`config.mk`:
```
export PLATFORM = asap7
export DESIGN_NAME = fetch_unit
export DESIGN_NICKNAME = d
export VERILOG_FILES = /design/src/rtl/cpu_types_pkg.sv /design/src/rtl/fetch_unit.sv
export SDC_FILE = /design/constraint.sdc
export NUM_CORES = 1
export LEC_CHECK = 0
export BUFFER_PORTS_ARGS = -buffer_cell BUFx2_ASAP7_75t_R
export CAP_MARGIN = 0
export CORE_MARGIN = 1
export CORE_UTILIZATION = 45
export CORNER = BC
export CTS_CLUSTER_SIZE = 8
export DETAILED_ROUTE_END_ITERATION = 10
export PLACE_DENSITY = 0.83
export SETUP_SLACK_MARGIN = 2.0
export SLEW_MARGIN = 20
export SYNTH_ARGS = -nofsm -noshare
export SYNTH_HDL_FRONTEND = slang
export SYNTH_SLANG_ARGS = --single-unit
```
`constraint.sdc`:
```
# times in ps, capacitances in fF
create_clock -name CLK -period 396 [get_ports CLK]
set_input_delay 59.4 -clock CLK [delete_from_list [all_inputs] [get_ports CLK]]
set_output_delay 59.4 -clock CLK [all_outputs]
set_load 2 [all_outputs]
```
`src/rtl/cpu_types_pkg.sv`:
```
// Shared types and constants for the pipelined MIPS core.
package cpu_types_pkg;

    localparam int unsigned WORD_W   = 32;
    localparam int unsigned OPCODE_W = 6;

    typedef logic [WORD_W-1:0] word_t;

    typedef enum logic [1:0] {
        FETCH  = 2'd0,
        DRAIN  = 2'd1,
        HALTED = 2'd2
    } fetch_state_t;

    localparam logic [OPCODE_W-1:0] HALT_OPCODE = 6'b111111;

    // Clear the byte offset so every fetch address is word aligned.
    function automatic word_t word_align(input word_t addr);
        return addr & ~word_t'(3);
    endfunction

endpackage

```
`src/rtl/fetch_unit.sv`:
```
// Instruction-fetch stage: owns the PC, talks to the icache and feeds IF/DC.
module fetch_unit
    import cpu_types_pkg::*;
#(
    parameter word_t                PC_INIT = 32'h0000_0000,
    parameter logic [OPCODE_W-1:0]  HALT_OP = HALT_OPCODE
) (
    input  logic        CLK,
    input  logic        nRST,
    input  logic        ihit,
    input  logic [31:0] imemload,
    input  logic        stall,
    input  logic        redirect_valid,
    input  logic [31:0] redirect_pc,
    output logic        iREN,
    output logic [31:0] imemaddr,
    output logic [31:0] npc_o,
    output logic [31:0] imemload_o,
    output logic        pipe_en,
    output logic        flush,
    output logic        halted,
    output logic [31:0] fetch_count
);

    fetch_state_t state;
    word_t        pc;
    word_t        tgt_r;
    word_t        count_r;
    word_t        pc_plus4;
    word_t        redirect_aligned;
    logic         accept;
    logic         is_halt;

    assign pc_plus4         = pc + word_t'(4);
    assign redirect_aligned = word_align(redirect_pc);
    assign is_halt          = (imemload[31:26] == HALT_OP);
    assign accept           = (state == FETCH) && ihit && !stall && !redirect_valid;

    // Control outputs: pipe_en/flush must follow this cycle's ihit and redirect,
    // and everything is quiet while reset is held.
    always_comb begin
        iREN       = 1'b0;
        pipe_en    = 1'b0;
        flush      = 1'b0;
        halted     = 1'b0;
        imemaddr   = pc;
        npc_o      = pc_plus4;
        imemload_o = imemload;
        fetch_count = count_r;
        if (nRST) begin
            iREN    = (state != HALTED);
            pipe_en = accept;
            flush   = redirect_valid;
            halted  = (state == HALTED);
        end
    end

    // PC, state, pending redirect target and accepted-instruction counter.
    always_ff @(posedge CLK or negedge nRST) begin
        if (!nRST) begin
            state   <= FETCH;
            pc      <= PC_INIT;
            tgt_r   <= '0;
            count_r <= '0;
        end else begin
            case (state)
                FETCH: begin
                    if (redirect_valid) begin
                        if (ihit) begin
                            pc <= redirect_aligned;
                        end else begin
                            // Miss outstanding: let the fill finish on the old address.
                            tgt_r <= redirect_aligned;
                            state <= DRAIN;
                        end
                    end else if (ihit && !stall) begin
                        pc      <= pc_plus4;
                        count_r <= count_r + word_t'(1);
                        if (is_halt) begin
                            state <= HALTED;
                        end
                    end
                end
                DRAIN: begin
                    if (ihit) begin
                        pc    <= redirect_valid ? redirect_aligned : tgt_r;
                        state <= FETCH;
                    end else if (redirect_valid) begin
                        tgt_r <= redirect_aligned;
                    end
                end
                HALTED: begin
                    if (redirect_valid) begin
                        pc    <= redirect_aligned;
                        state <= FETCH;
                    end
                end
                default: begin
                    state <= FETCH;
                end
            endcase
        end
    end

endmodule

```
**Yosys cells after proc, flatten, opt, wreduce, memory -nomap -nowiden**

Cells that the tools add are included.

- Bits of input ports: 69
- Bits in registers: 98
- Output and inout port bits: 132

- Bitwise logic cells: 1
- Eq/ne operators: 13
- Reductions and logical operators: 13
- Muxes and demuxes: 22
- Add/subtract/negate cells: 2

Operators by type and width:

| cell | number |
|---|---|
| $mux 32 | 9 |
| $pmux 32 s3 | 1 |
| $pmux 32 s2 | 1 |
| $add 32x1->32 const B | 1 |
| $add 32x3->32 const B | 1 |
| $mux 2 | 6 |
| $ne 2x2->1 const B | 6 |
| $reduce_and 5->1 | 2 |
| $ne 3x3->1 const B | 3 |
| $eq 6x6->1 const B | 1 |
| $pmux 2 s3 | 1 |
| $logic_and 1x1->1 | 4 |
| $mux 1 | 4 |
| $reduce_and 4->1 | 1 |
| $ne 3x2->1 const B | 1 |
| $reduce_and 3->1 | 1 |
| $reduce_bool 3->1 | 1 |
| $eq 2x1->1 const B | 1 |
| $eq 2x2->1 const B | 1 |
| $logic_not 1->1 | 2 |
| $logic_not 2->1 | 1 |
| $reduce_bool 2->1 | 1 |
| $not 1->1 | 1 |

**Logic depth before layout (Yosys ltp)**

Gate-level depths: netlist of run 1.

- Depth in word-level cells: 5
- Mapped depth: 8

**Least setup slack after synthesis of run 1**

No wires, ideal clock.

- Path type: reg2out
- Start: register pc[2], in the netlist imemaddr[2]
- End: output npc_o[20]
- Stages on the path, launching flop included: 8
- Arrival: 220.3 ps
- Required time: 336.6 ps
- Buffers on the path: 3
- Path slack: 116.3 ps
- Path through: DFFASRHQNx1 -> BUFx6f -> OR5x1 -> OR4x1 -> BUFx6f -> BUFx12f -> OR4x1 -> XNOR2x2

- Longest elaborated chain between the ends: 1

RTL lines:

| what | line | source |
|---|---|---|
| from (decl) | fetch_unit.sv:26 | `word_t pc;` |
| from (signal assigned) | fetch_unit.sv:70 | `pc <= redirect_aligned;` |
| from (signal assigned) | fetch_unit.sv:77 | `pc <= pc_plus4;` |
| from (signal assigned) | fetch_unit.sv:86 | `pc <= redirect_valid ? redirect_aligned : tgt_r;` |
| $add 32x3->32 | fetch_unit.sv:34 | `assign pc_plus4 = pc + word_t'(4);` |
| to (decl) | fetch_unit.sv:17 | `output logic [31:0] npc_o,` |

No other way between the ends.

**Final worst setup path of run 1**

- Start: register pc[2], in the netlist imemaddr[2]
- End: output npc_o[19]

The elaborated chain is that of the path after synthesis.

==> metrics.md, run 1 <==
| Metric | Value |
|---|---|
| Inserted Diodes | `0` |
| Top_reg_cell synth | `DFFASRHQNx1` |
| First drt pass iteration count | `4` |
| Via/cell ratio | `7.411` |
| Final nets | `958` |
| Synth Warn # | `1` |
| Fraction of registers with async set/reset | `100.0%` |
| Post-DRT Antenna Nets | `0` |
| Total congestion overflow | `0` |
| Worst Path Required | `337 ps` |
| Drt drc | `0` |
| Max IR drop VDD | `2811 µV` |
| Number of global-route vias before repair | `6,759` |
| Leakage | `54.16 nW` |
| Final Cycle Share | `95.53%` |
| H-tree depth | `3` |
| Relative slew slack | `30.28%` |
| Clock slew at the register clock pins of the worst setup and hold paths | `21 ps` |
| Clock buffer depth | `2` |
| Worst slew pin tran | `223.1 ps` |
| CP Launch Type | `register` |
| Gate Count Post-Synth | `705` |
| Die Width | `16.57 µm` |
| Min-delay worst type | `in -> async` |
| Avg WL per Cell | `2.216 µm` |
| Critical Path Fanout Max | `11` |
| RSZ-0062 raised after global routing | `no` |
| Inserted Clock Buffers | `9` |
| NetSw | `0.0003771 W` |
| DR WL M3 | `1.080 mm` |
| Maximum clock rate | `2644 MHz` |
| Setup Skew | `3.841 ps` |
| Seq/Total Area, Yosys | `38.87%` |
| CTS tree | `built` |
| Crit path largest cell delay | `63 ps` |
| Fillers | `1,087` |
| CTS Hold Bufs | `0` |
| Switch share | `35.87%` |
| Layout cell share with drive strength beyond 1 | `36.02%` |
| M4 routed WL | `249 µm` |
| Max-Cap Viols | `0` |
| CP max-delay cell | `DFFASRHQNx1` |
| Crit path DAT | `319 ps` |
| Critical-path cell list | `OR5x1 -> OR4x1 -> BUFx3 -> NOR3x1 -> XNOR2x2 -> BUFx2` |
| Final hold vios | `0` |
| Post-Route WL | `2.216 mm` |
| Routed via count | `7,411` |
| Tmin final | `378.3 ps` |
| Final setup viols | `0` |
| CTS resizes | `0` |
| All-Layer GR Usage | `9.588%` |
| Post-CTS Repair Setup Buffers | `0` |
| Power Total | `0.001051 W` |
| Largest net degree at the start of global routing | `64` |
| Root Buffer | `BUFx4` |
| Critical path type | `reg -> out` |
| Combinational fraction of design power | `36.2%` |
| Number of port buffers | `146` |
| Crit. End Element | `output port` |
| Ports | `201` |
| Die Footprint | `274.7 µm²` |
| GP Congestion | `0.5949` |
| Global-route wire length before repair | `3.447 mm` |
| Core ar. | `207.9 µm²` |
| Syn Area/Cell | `0.1356 µm²` |
| Area growth syn-to-layout | `15.25%` |
| Row count | `53` |
| Final setup TNS | `0 ps` |
| Pwr dens | `9543 nW/µm²` |
| Number of DRC markers in iteration 0 | `167` |
| DP Wirelength | `1.595 mm` |
| Starting Density | `45.98%` |
| Fin. max-slew vios | `0` |
| M2 Routed Length | `781 µm` |
| Mapped cell area | `95.59 µm²` |
| Register bit total from synthesis | `98` |
| Die height | `16.57 µm` |
| Outcome | `complete, no violations` |
| Clk network pwr share | `23.5%` |
| CTS sink count | `98` |
| Pint | `0.0006742 W` |
| Clk Latency, worst-skew pair | `50 ps` |
| Sequential power share | `40.3%` |
| Netlist cell types | `39` |
[path summary, 6_finish.rpt]
kind | slack, ps | cells past startpoint | start | to
worst min-delay path | 7 | 1 | nRST | fetch_count[2]$_DFFE_PN0P_
worst min register to register | 42 | 1 | tgt_r[1]$_DFFE_PN0P_ | tgt_r[1]$_DFFE_PN0P_
worst max-delay path | 18 | 6 | imemaddr[2]$_DFFE_PN0P_ | npc_o[19]
min in group CLK | 24 | 2 | redirect_pc[8] | tgt_r[8]$_DFFE_PN0P_
max in group asynchronous | 280 | 2 | nRST | tgt_r[6]$_DFFE_PN0P_
worst max register to register | 82 | 6 | state[1]$_DFFE_PN0P_ | fetch_count[22]$_DFFE_PN0P_
[flip-flops by register name (all words and copies together) (netlist names)]
name	cells
fetch_count	32
imemaddr	32
tgt_r	32
state	2
[final cells by class]
class | instances | area [µm²] | area share, %
clock buffers | 16 | 2.012 | 1.826
inverters | 94 | 4.141 | 3.759
multi-input cells | 432 | 47.97 | 43.54
flip-flops and latches | 98 | 37.15 | 33.72
well taps | 106 | 3.091 | 2.806
tie cells | 98 | 4.287 | 3.891
repair buffers | 156 | 11.52 | 10.46
[layout by cell type, fill, tap and decap left out, drive strengths merged, types with 5 or more instances in the layout]
master       n
AOI22        6
AND4        15
OAI22        6
DFFASRHQN   98
AO21        42
AND3         8
OR3         48
TIEHI       98
AND2        35
OR2         10
AOI221       8
NAND2       24
OR5         14
OA211       13
AOI211       5
AOI21       14
INV         94
BUF        172
NOR2        31
OAI21       11
OR4         30
OA22         5
XNOR2       44
OA21        43
[synthesized netlist by cell type, types with 2 or more instances]
master       count  area share (%)
AND2x2          35             3.2
AND3x1           8            0.73
AND4x1          15             1.6
AO211x2          2            0.49
AO21x1          42             3.8
AO221x1          2            0.31
AO22x1           3            0.41
AOI211x1         5            0.92
AOI21x1         14             1.7
AOI221x1         8             1.7
AOI22x1          6            0.92
BUFx2           73             5.6
BUFx3            3            0.27
BUFx6f           3            0.46
DFFASRHQNx1     98              39
INVx1           93             4.3
NAND2x1         24             2.2
NOR2x1          31             2.8
NOR3x1           4            0.67
OA211x2         13             1.6
OA21x2          43             4.6
OA22x2           5            0.76
OA31x2           3            0.69
OAI21x1         11             1.3
OAI22x1          6            0.92
OR2x2           10            0.92
OR3x1           48             4.4
OR4x1           30             3.2
OR5x1           14             1.7
XNOR2x1         10             1.8
XNOR2x2         34             5.7
XOR2x2           2            0.34
[metal layers]
metal	up-vias	global-route usage (%)	part of all wire (%)
M2	4034	22.05	35
M6	0	0.1135	0.045
M1	2630	-	-
M4	151	2.631	11
M5	12	3.262	4.6
M7	-	0	0
M3	584	18.98	49
[cells by family after synthesis]
group	after synthesis	synth area share (%)
xor gates and xnor gates	46	7.871
buffers and inverters	174	10.91
DFF	98	38.87
and+or+nand+nor	220	21.58
other	1	0.04576
AOI/OAI and AO/OA	166	20.73
[power by group through the flow]
stage / Clock (W) / Combinational [W] / Sequential [W]
6_report: 0.000247 / 0.000381 / 0.000423
5_1_grt: 0.000261 / 0.000398 / 0.000427
4_1_cts: 0.000251 / 0.000382 / 0.000422
3_5_place_dp: 0 / 0.000381 / 0.000431
3_3_place_gp: 0 / 0.000378 / 0.000430
2_1_floorplan: 0 / 0.000293 / 0.000413
[stage by stage]
stage	instances	setup WS, ps	utilization [%]	area, µm²	hold WS [ps]
floorplan	802	116.3	-	99.83	38.78
CTS	1000	19.63	53.00	110.2	4.978
global route	1000	8.238	53.00	110.2	3.037
finish	1000	17.72	53.00	110.2	6.637
global placement	984	75.67	52.03	108.2	40.81
detailed placement	984	74.48	52.03	108.2	41.27
[worst max-delay path: cells and delay by family, from the launching register on]
| family | cells | cell delay [ps] |
|---|---|---|
| simple gates | 3 | 125 |
| flops | 1 | 63 |
| buf+inv | 2 | 48 |
| xor+xnor | 1 | 29 |
Power figures use the tool's default switching activity.
==> inputs of run 2 (changes only) <==
Settings changed: CORE_ASPECT_RATIO set to 0.8.
==> run 2 against run 1 <==
  * Hold slack gained 16 ps
  * Clock skew shrank 0.53 ps
  * Routed wire length grew 0.41%
  * Non-clock buffer count is the same
  * Register-to-register slack is essentially flat
  * Die area grew 0.13%
  * Core utilization is essentially flat
  * Flip-flop and latch count is the same
  * First-iteration DRC count grew 9.0%
  * Total power shrank 3.2%
==> metrics.md, run 2 (synthesized netlist as in run 1, its figures left out) <==
| Metric | Value |
|---|---|
| Number of port buffers | `146` |
| Min-delay worst type | `in -> reg` |
| Max-Cap Viols | `0` |
| Critical Path Fanout Max | `14` |
| Worst slew pin tran | `153.3 ps` |
| Relative slew slack | `52.09%` |
| Starting Density | `46.34%` |
| Routed via count | `7,268` |
| Final setup viols | `0` |
| Outcome | `complete, no violations` |
| Max IR drop VDD | `3292 µV` |
| RSZ-0062 raised after global routing | `no` |
| Number of DRC markers in iteration 0 | `182` |
| Post-DRT Antenna Nets | `0` |
| Post-CTS Repair Setup Buffers | `0` |
| Final Cycle Share | `97.52%` |
| Ports | `201` |
| Clock slew at the register clock pins of the worst setup and hold paths | `23 ps` |
| Fin. max-slew vios | `0` |
| Area growth syn-to-layout | `14.46%` |
| Total congestion overflow | `0` |
| Most frequent cells in the layout | `BUFx2, DFFASRHQNx1, TIEHIx1` |
| Number of global-route vias before repair | `6,721` |
| Leakage | `53.77 nW` |
| Final nets | `958` |
| Final hold vios | `0` |
| Worst Path Required | `337 ps` |
| CTS Hold Bufs | `0` |
| H-tree depth | `3` |
| Inst Count DP | `972` |
| Drt drc | `0` |
| Root Buffer | `BUFx4` |
| DP Wirelength | `1.649 mm` |
| Avg WL per Cell | `2.252 µm` |
| All-Layer GR Usage | `9.740%` |
| Final setup TNS | `0 ps` |
| Most common cell after layout, fill and taps aside | `BUFx2` |
| CTS resizes | `0` |
| Die height | `15.04 µm` |
| Layout cell share with drive strength beyond 1 | `36.02%` |
| Largest net degree at the start of global routing | `39` |
| Critical path type | `reg -> out` |
| Global-route wire length before repair | `3.491 mm` |
| CTS sink count | `98` |
| Crit. End Element | `output port` |
| Die Footprint | `275.1 µm²` |
| CP Launch Type | `register` |
| Post-Route WL | `2.225 mm` |
| Setup Skew | `3.309 ps` |
| Tmin final | `386.2 ps` |
| CTS tree | `built` |
| Clk Latency, worst-skew pair | `49 ps` |
| Core ar. | `206.3 µm²` |
| Via/cell ratio | `7.356` |
| Inserted Clock Buffers | `9` |
| Final instance count without filler cells | `988` |
| Row count | `47` |
| Pwr dens | `9304 nW/µm²` |
| Die Width | `18.29 µm` |
| Inserted Diodes | `0` |
| Maximum clock rate | `2589 MHz` |
| Clock buffer depth | `2` |
| GP Congestion | `0.5662` |
| Crit path DAT | `327 ps` |
| First drt pass iteration count | `3` |
run 2: cell type report:
type,instances,area (µm²)
Tie cell,98,4.287
Sequential cell,98,37.15
Clock buffer,12,1.298
Timing Repair Buffer,156,11.52
Clock inverter,4,0.3062
Multi-Input combinational cell,432,47.97
Fill cell,1095,96.85
Inverter,94,4.141
Tap cell,94,2.741
run 2: power breakdown:
group / internal (W) / switching, W
logic: 0.000190 / 0.000192
registers: 0.000357 / 0.0000662
clock network: 0.0000836 / 0.000129
total: 0.000631 / 0.000387
run 2: worst max-delay path, stage by stage (launching register included):
cell	delay, ps
DFFASRHQNx1	65
OR5x1	50
OR4x1	61
BUFx3	32
NOR3x1	19
XNOR2x2	29
BUFx2	16
run 2: path summary, 6_finish.rpt:
kind                            cells past startpoint  slack (ps)                     endpoint                     from
worst min register to register                      1          41         tgt_r[0]$_DFFE_PN0P_     tgt_r[0]$_DFFE_PN0P_
worst min-delay path                                2          23        tgt_r[22]$_DFFE_PN0P_          redirect_pc[22]
max in group asynchronous                           2         281     imemaddr[22]$_DFFE_PN0P_                     nRST
min in group asynchronous                           1          26   fetch_count[5]$_DFFE_PN0P_                     nRST
worst max-delay path                                6          10                    npc_o[19]  imemaddr[2]$_DFFE_PN0P_
worst max register to register                      6          81  fetch_count[16]$_DFFE_PN0P_     state[1]$_DFFE_PN0P_
run 2: layer usage:
metal  track usage (%)  routed length, µm  up-vias
M1                   -                  -     2627
M2               22.95                841     3986
M3               18.73               1043      509
M4               3.188                240      132
M5               2.774                 98       14
M6              0.1588                  1        0
M7                   0                  0        -
run 2: through the flow:
stage / hold WS (ps) / area (µm²) / util [%] / power [W] / worst slack [ps]
global placement: 40.74 / 107.8 / 52.27 / 0.0008083 / 70.42
floorplan: 38.78 / 99.83 / - / 0.0007064 / 116.3
finish: 23.11 / 109.4 / 53.04 / 0.001018 / 9.810
global route: 19.99 / 109.4 / 53.04 / 0.001053 / 2.583
detailed placement: 40.60 / 107.8 / 52.27 / 0.0008130 / 68.53
CTS: 21.58 / 109.4 / 53.04 / 0.001020 / 11.92
==> inputs of run 3 (changes only) <==
Settings changed: CORE_UTILIZATION 45 to 59, PLACE_DENSITY 0.83 to 0.95.
==> run 3 against run 2 <==
  * Hold slack got worse by 0.62 ps
  * Sequential power barely moved
  * Clock power rose by 5%
  * Clock skew rose by 0.75 ps
  * Non-clock buffer count fell by 2
  * First-iteration DRC count rose by 6.6%
  * Via count rose by 3.1%
  * Register-to-register slack got worse by 25 ps
  * Critical path type unchanged
==> metrics.md, run 3 (synthesized netlist as in run 1, its figures left out) <==
| Metric | Value |
|---|---|
| Outcome | `complete, no violations` |
| Hold_sp | `redirect_pc[10]` |
| H-tree depth | `3` |
| CTS Hold Bufs | `0` |
| Number of DRC markers in iteration 0 | `194` |
| Worst r2r src | `state[0]$_DFFE_PN0P_` |
| Via/cell ratio | `7.696` |
| Number of port buffers | `146` |
| Final setup viols | `0` |
| Clock buffer depth | `2` |
| Worst reg-to-reg path cell count | `5` |
| CP Launch Type | `register` |
| Post-Route WL | `2.155 mm` |
| CTS sink count | `98` |
| CTS tree | `built` |
| Die Footprint | `217.2 µm²` |
| Post-CTS Repair Setup Buffers | `0` |
| Final setup TNS | `0 ps` |
| Critical path type | `reg -> out` |
| DP Wirelength | `1.583 mm` |
| Crit. End Element | `output port` |
| Leakage | `53.79 nW` |
| Area growth syn-to-layout | `14.05%` |
| Crit path DAT | `311 ps` |
| Setup Skew | `4.056 ps` |
| Root Buffer | `BUFx4` |
| Max IR drop VDD | `3940 µV` |
| Core ar. | `157.2 µm²` |
| Relative slew slack | `44.75%` |
| Row count | `41` |
| Maximum clock rate | `2697 MHz` |
| First drt pass iteration count | `4` |
| Most common cell after layout, fill and taps aside | `BUFx2` |
| Clock slew at the register clock pins of the worst setup and hold paths | `24 ps` |
| Layout cell share with drive strength beyond 1 | `35.87%` |
| Critical Path Fanout Max | `15` |
| Total congestion overflow | `0` |
| Post-DRT Antenna Nets | `0` |
| Global-route wire length before repair | `3.400 mm` |
| Fin worst setup slack | `25.17 ps` |
| Pwr dens | `9426 nW/µm²` |
| Worst hold endpoint | `tgt_r[10]$_DFFE_PN0P_` |
| Inserted Clock Buffers | `9` |
| Routed via count | `7,496` |
| Power Total | `0.001028 W` |
| Worst Hold Depth | `2` |
| Starting Density | `60.80%` |
| Max-Cap Viols | `0` |
| Final Cycle Share | `93.64%` |
| Worst Path Required | `337 ps` |
| Clk Latency, worst-skew pair | `51 ps` |
| CTS resizes | `0` |
| Die height | `13.38 µm` |
| Largest net degree at the start of global routing | `70` |
| Ports | `201` |
| Fin. max-slew vios | `0` |
| Drt drc | `0` |
| Number of global-route vias before repair | `6,780` |
| Inserted Diodes | `0` |
| Final hold vios | `0` |
| Most frequent cells in the layout | `BUFx2, DFFASRHQNx1, TIEHIx1` |
| RSZ-0062 raised after global routing | `no` |
| Die Width | `16.23 µm` |
| Tmin final | `370.8 ps` |
| Reg2reg setup slack | `56 ps` |
| Worst slew pin tran | `176.8 ps` |
| Place WS | `64.53 ps` |
| All-Layer GR Usage | `12.11%` |
| Final nets | `956` |
| Min-delay worst type | `in -> reg` |
| GP Congestion | `0.5901` |
| Avg WL per Cell | `2.213 µm` |
| R2r endpoint | `fetch_count[16]$_DFFE_PN0P_` |
## run 3: power by group
part / leakage [nW] / internal, W / switching (W) / total [W]
Sequential: 11.2 / 0.000357 / 0.0000664 / 0.000424
Clock: 1.37 / 0.0000837 / 0.000139 / 0.000222
Combinational: 41.2 / 0.000190 / 0.000192 / 0.000381
Total: 53.8 / 0.000631 / 0.000397 / 0.00103
## run 3: worst max path at each step
stage,startpoint,end,slack [ps],depth (start not counted)
after floorplan,imemaddr[2]$_DFFE_PN0P_,npc_o[20],116,7
after global placement,state[0]$_DFFE_PN0P_,fetch_count[16]$_DFFE_PN0P_,73,5
after detailed placement,state[0]$_DFFE_PN0P_,fetch_count[16]$_DFFE_PN0P_,65,5
after CTS,imemaddr[2]$_DFFE_PN0P_,npc_o[31],28,6
after global routing,imemaddr[2]$_DFFE_PN0P_,npc_o[31],15,6
final,imemaddr[2]$_DFFE_PN0P_,npc_o[31],25,6
## run 3: routing by layer
layer / part of all wire [%] / GRT usage [%] / wire length (µm)
M2: 32 / 28.33 / 699
M3: 48 / 23.66 / 1034
M4: 15 / 4.017 / 329
M5: 4.2 / 3.497 / 90
M6: 0.046 / 0.1141 / 1
M7: 0 / 0 / 0
## run 3: through the flow
stage	hold slack, ps	utilization, %	instances	cell area [µm²]
3_5_place_dp	40.65	68.24	958	107.3
2_1_floorplan	38.78	-	802	99.83
4_1_cts	20.51	69.34	974	109.0
6_report	22.49	69.34	974	109.0
3_3_place_gp	40.88	68.24	958	107.3
5_1_grt	19.21	69.34	974	109.0
## run 3: area by class of cell
class,instances,area [µm²]
fill,813,48.20
multi-input combinational,432,47.97
sequential,98,37.15
timing repair buffer,154,11.34
tie,98,4.287
inverter,94,4.141
tap,82,2.391
clock buffer,10,1.152
clock inverter,6,0.5832
## run 3: worst max-delay path, stage by stage, from the launching register on
cell and delay [ps]:
DFFASRHQNx1 64, OR5x1 48, OR4x1 63, NOR3x1 15, BUFx3 21, XNOR2x2 26
BUFx2 15
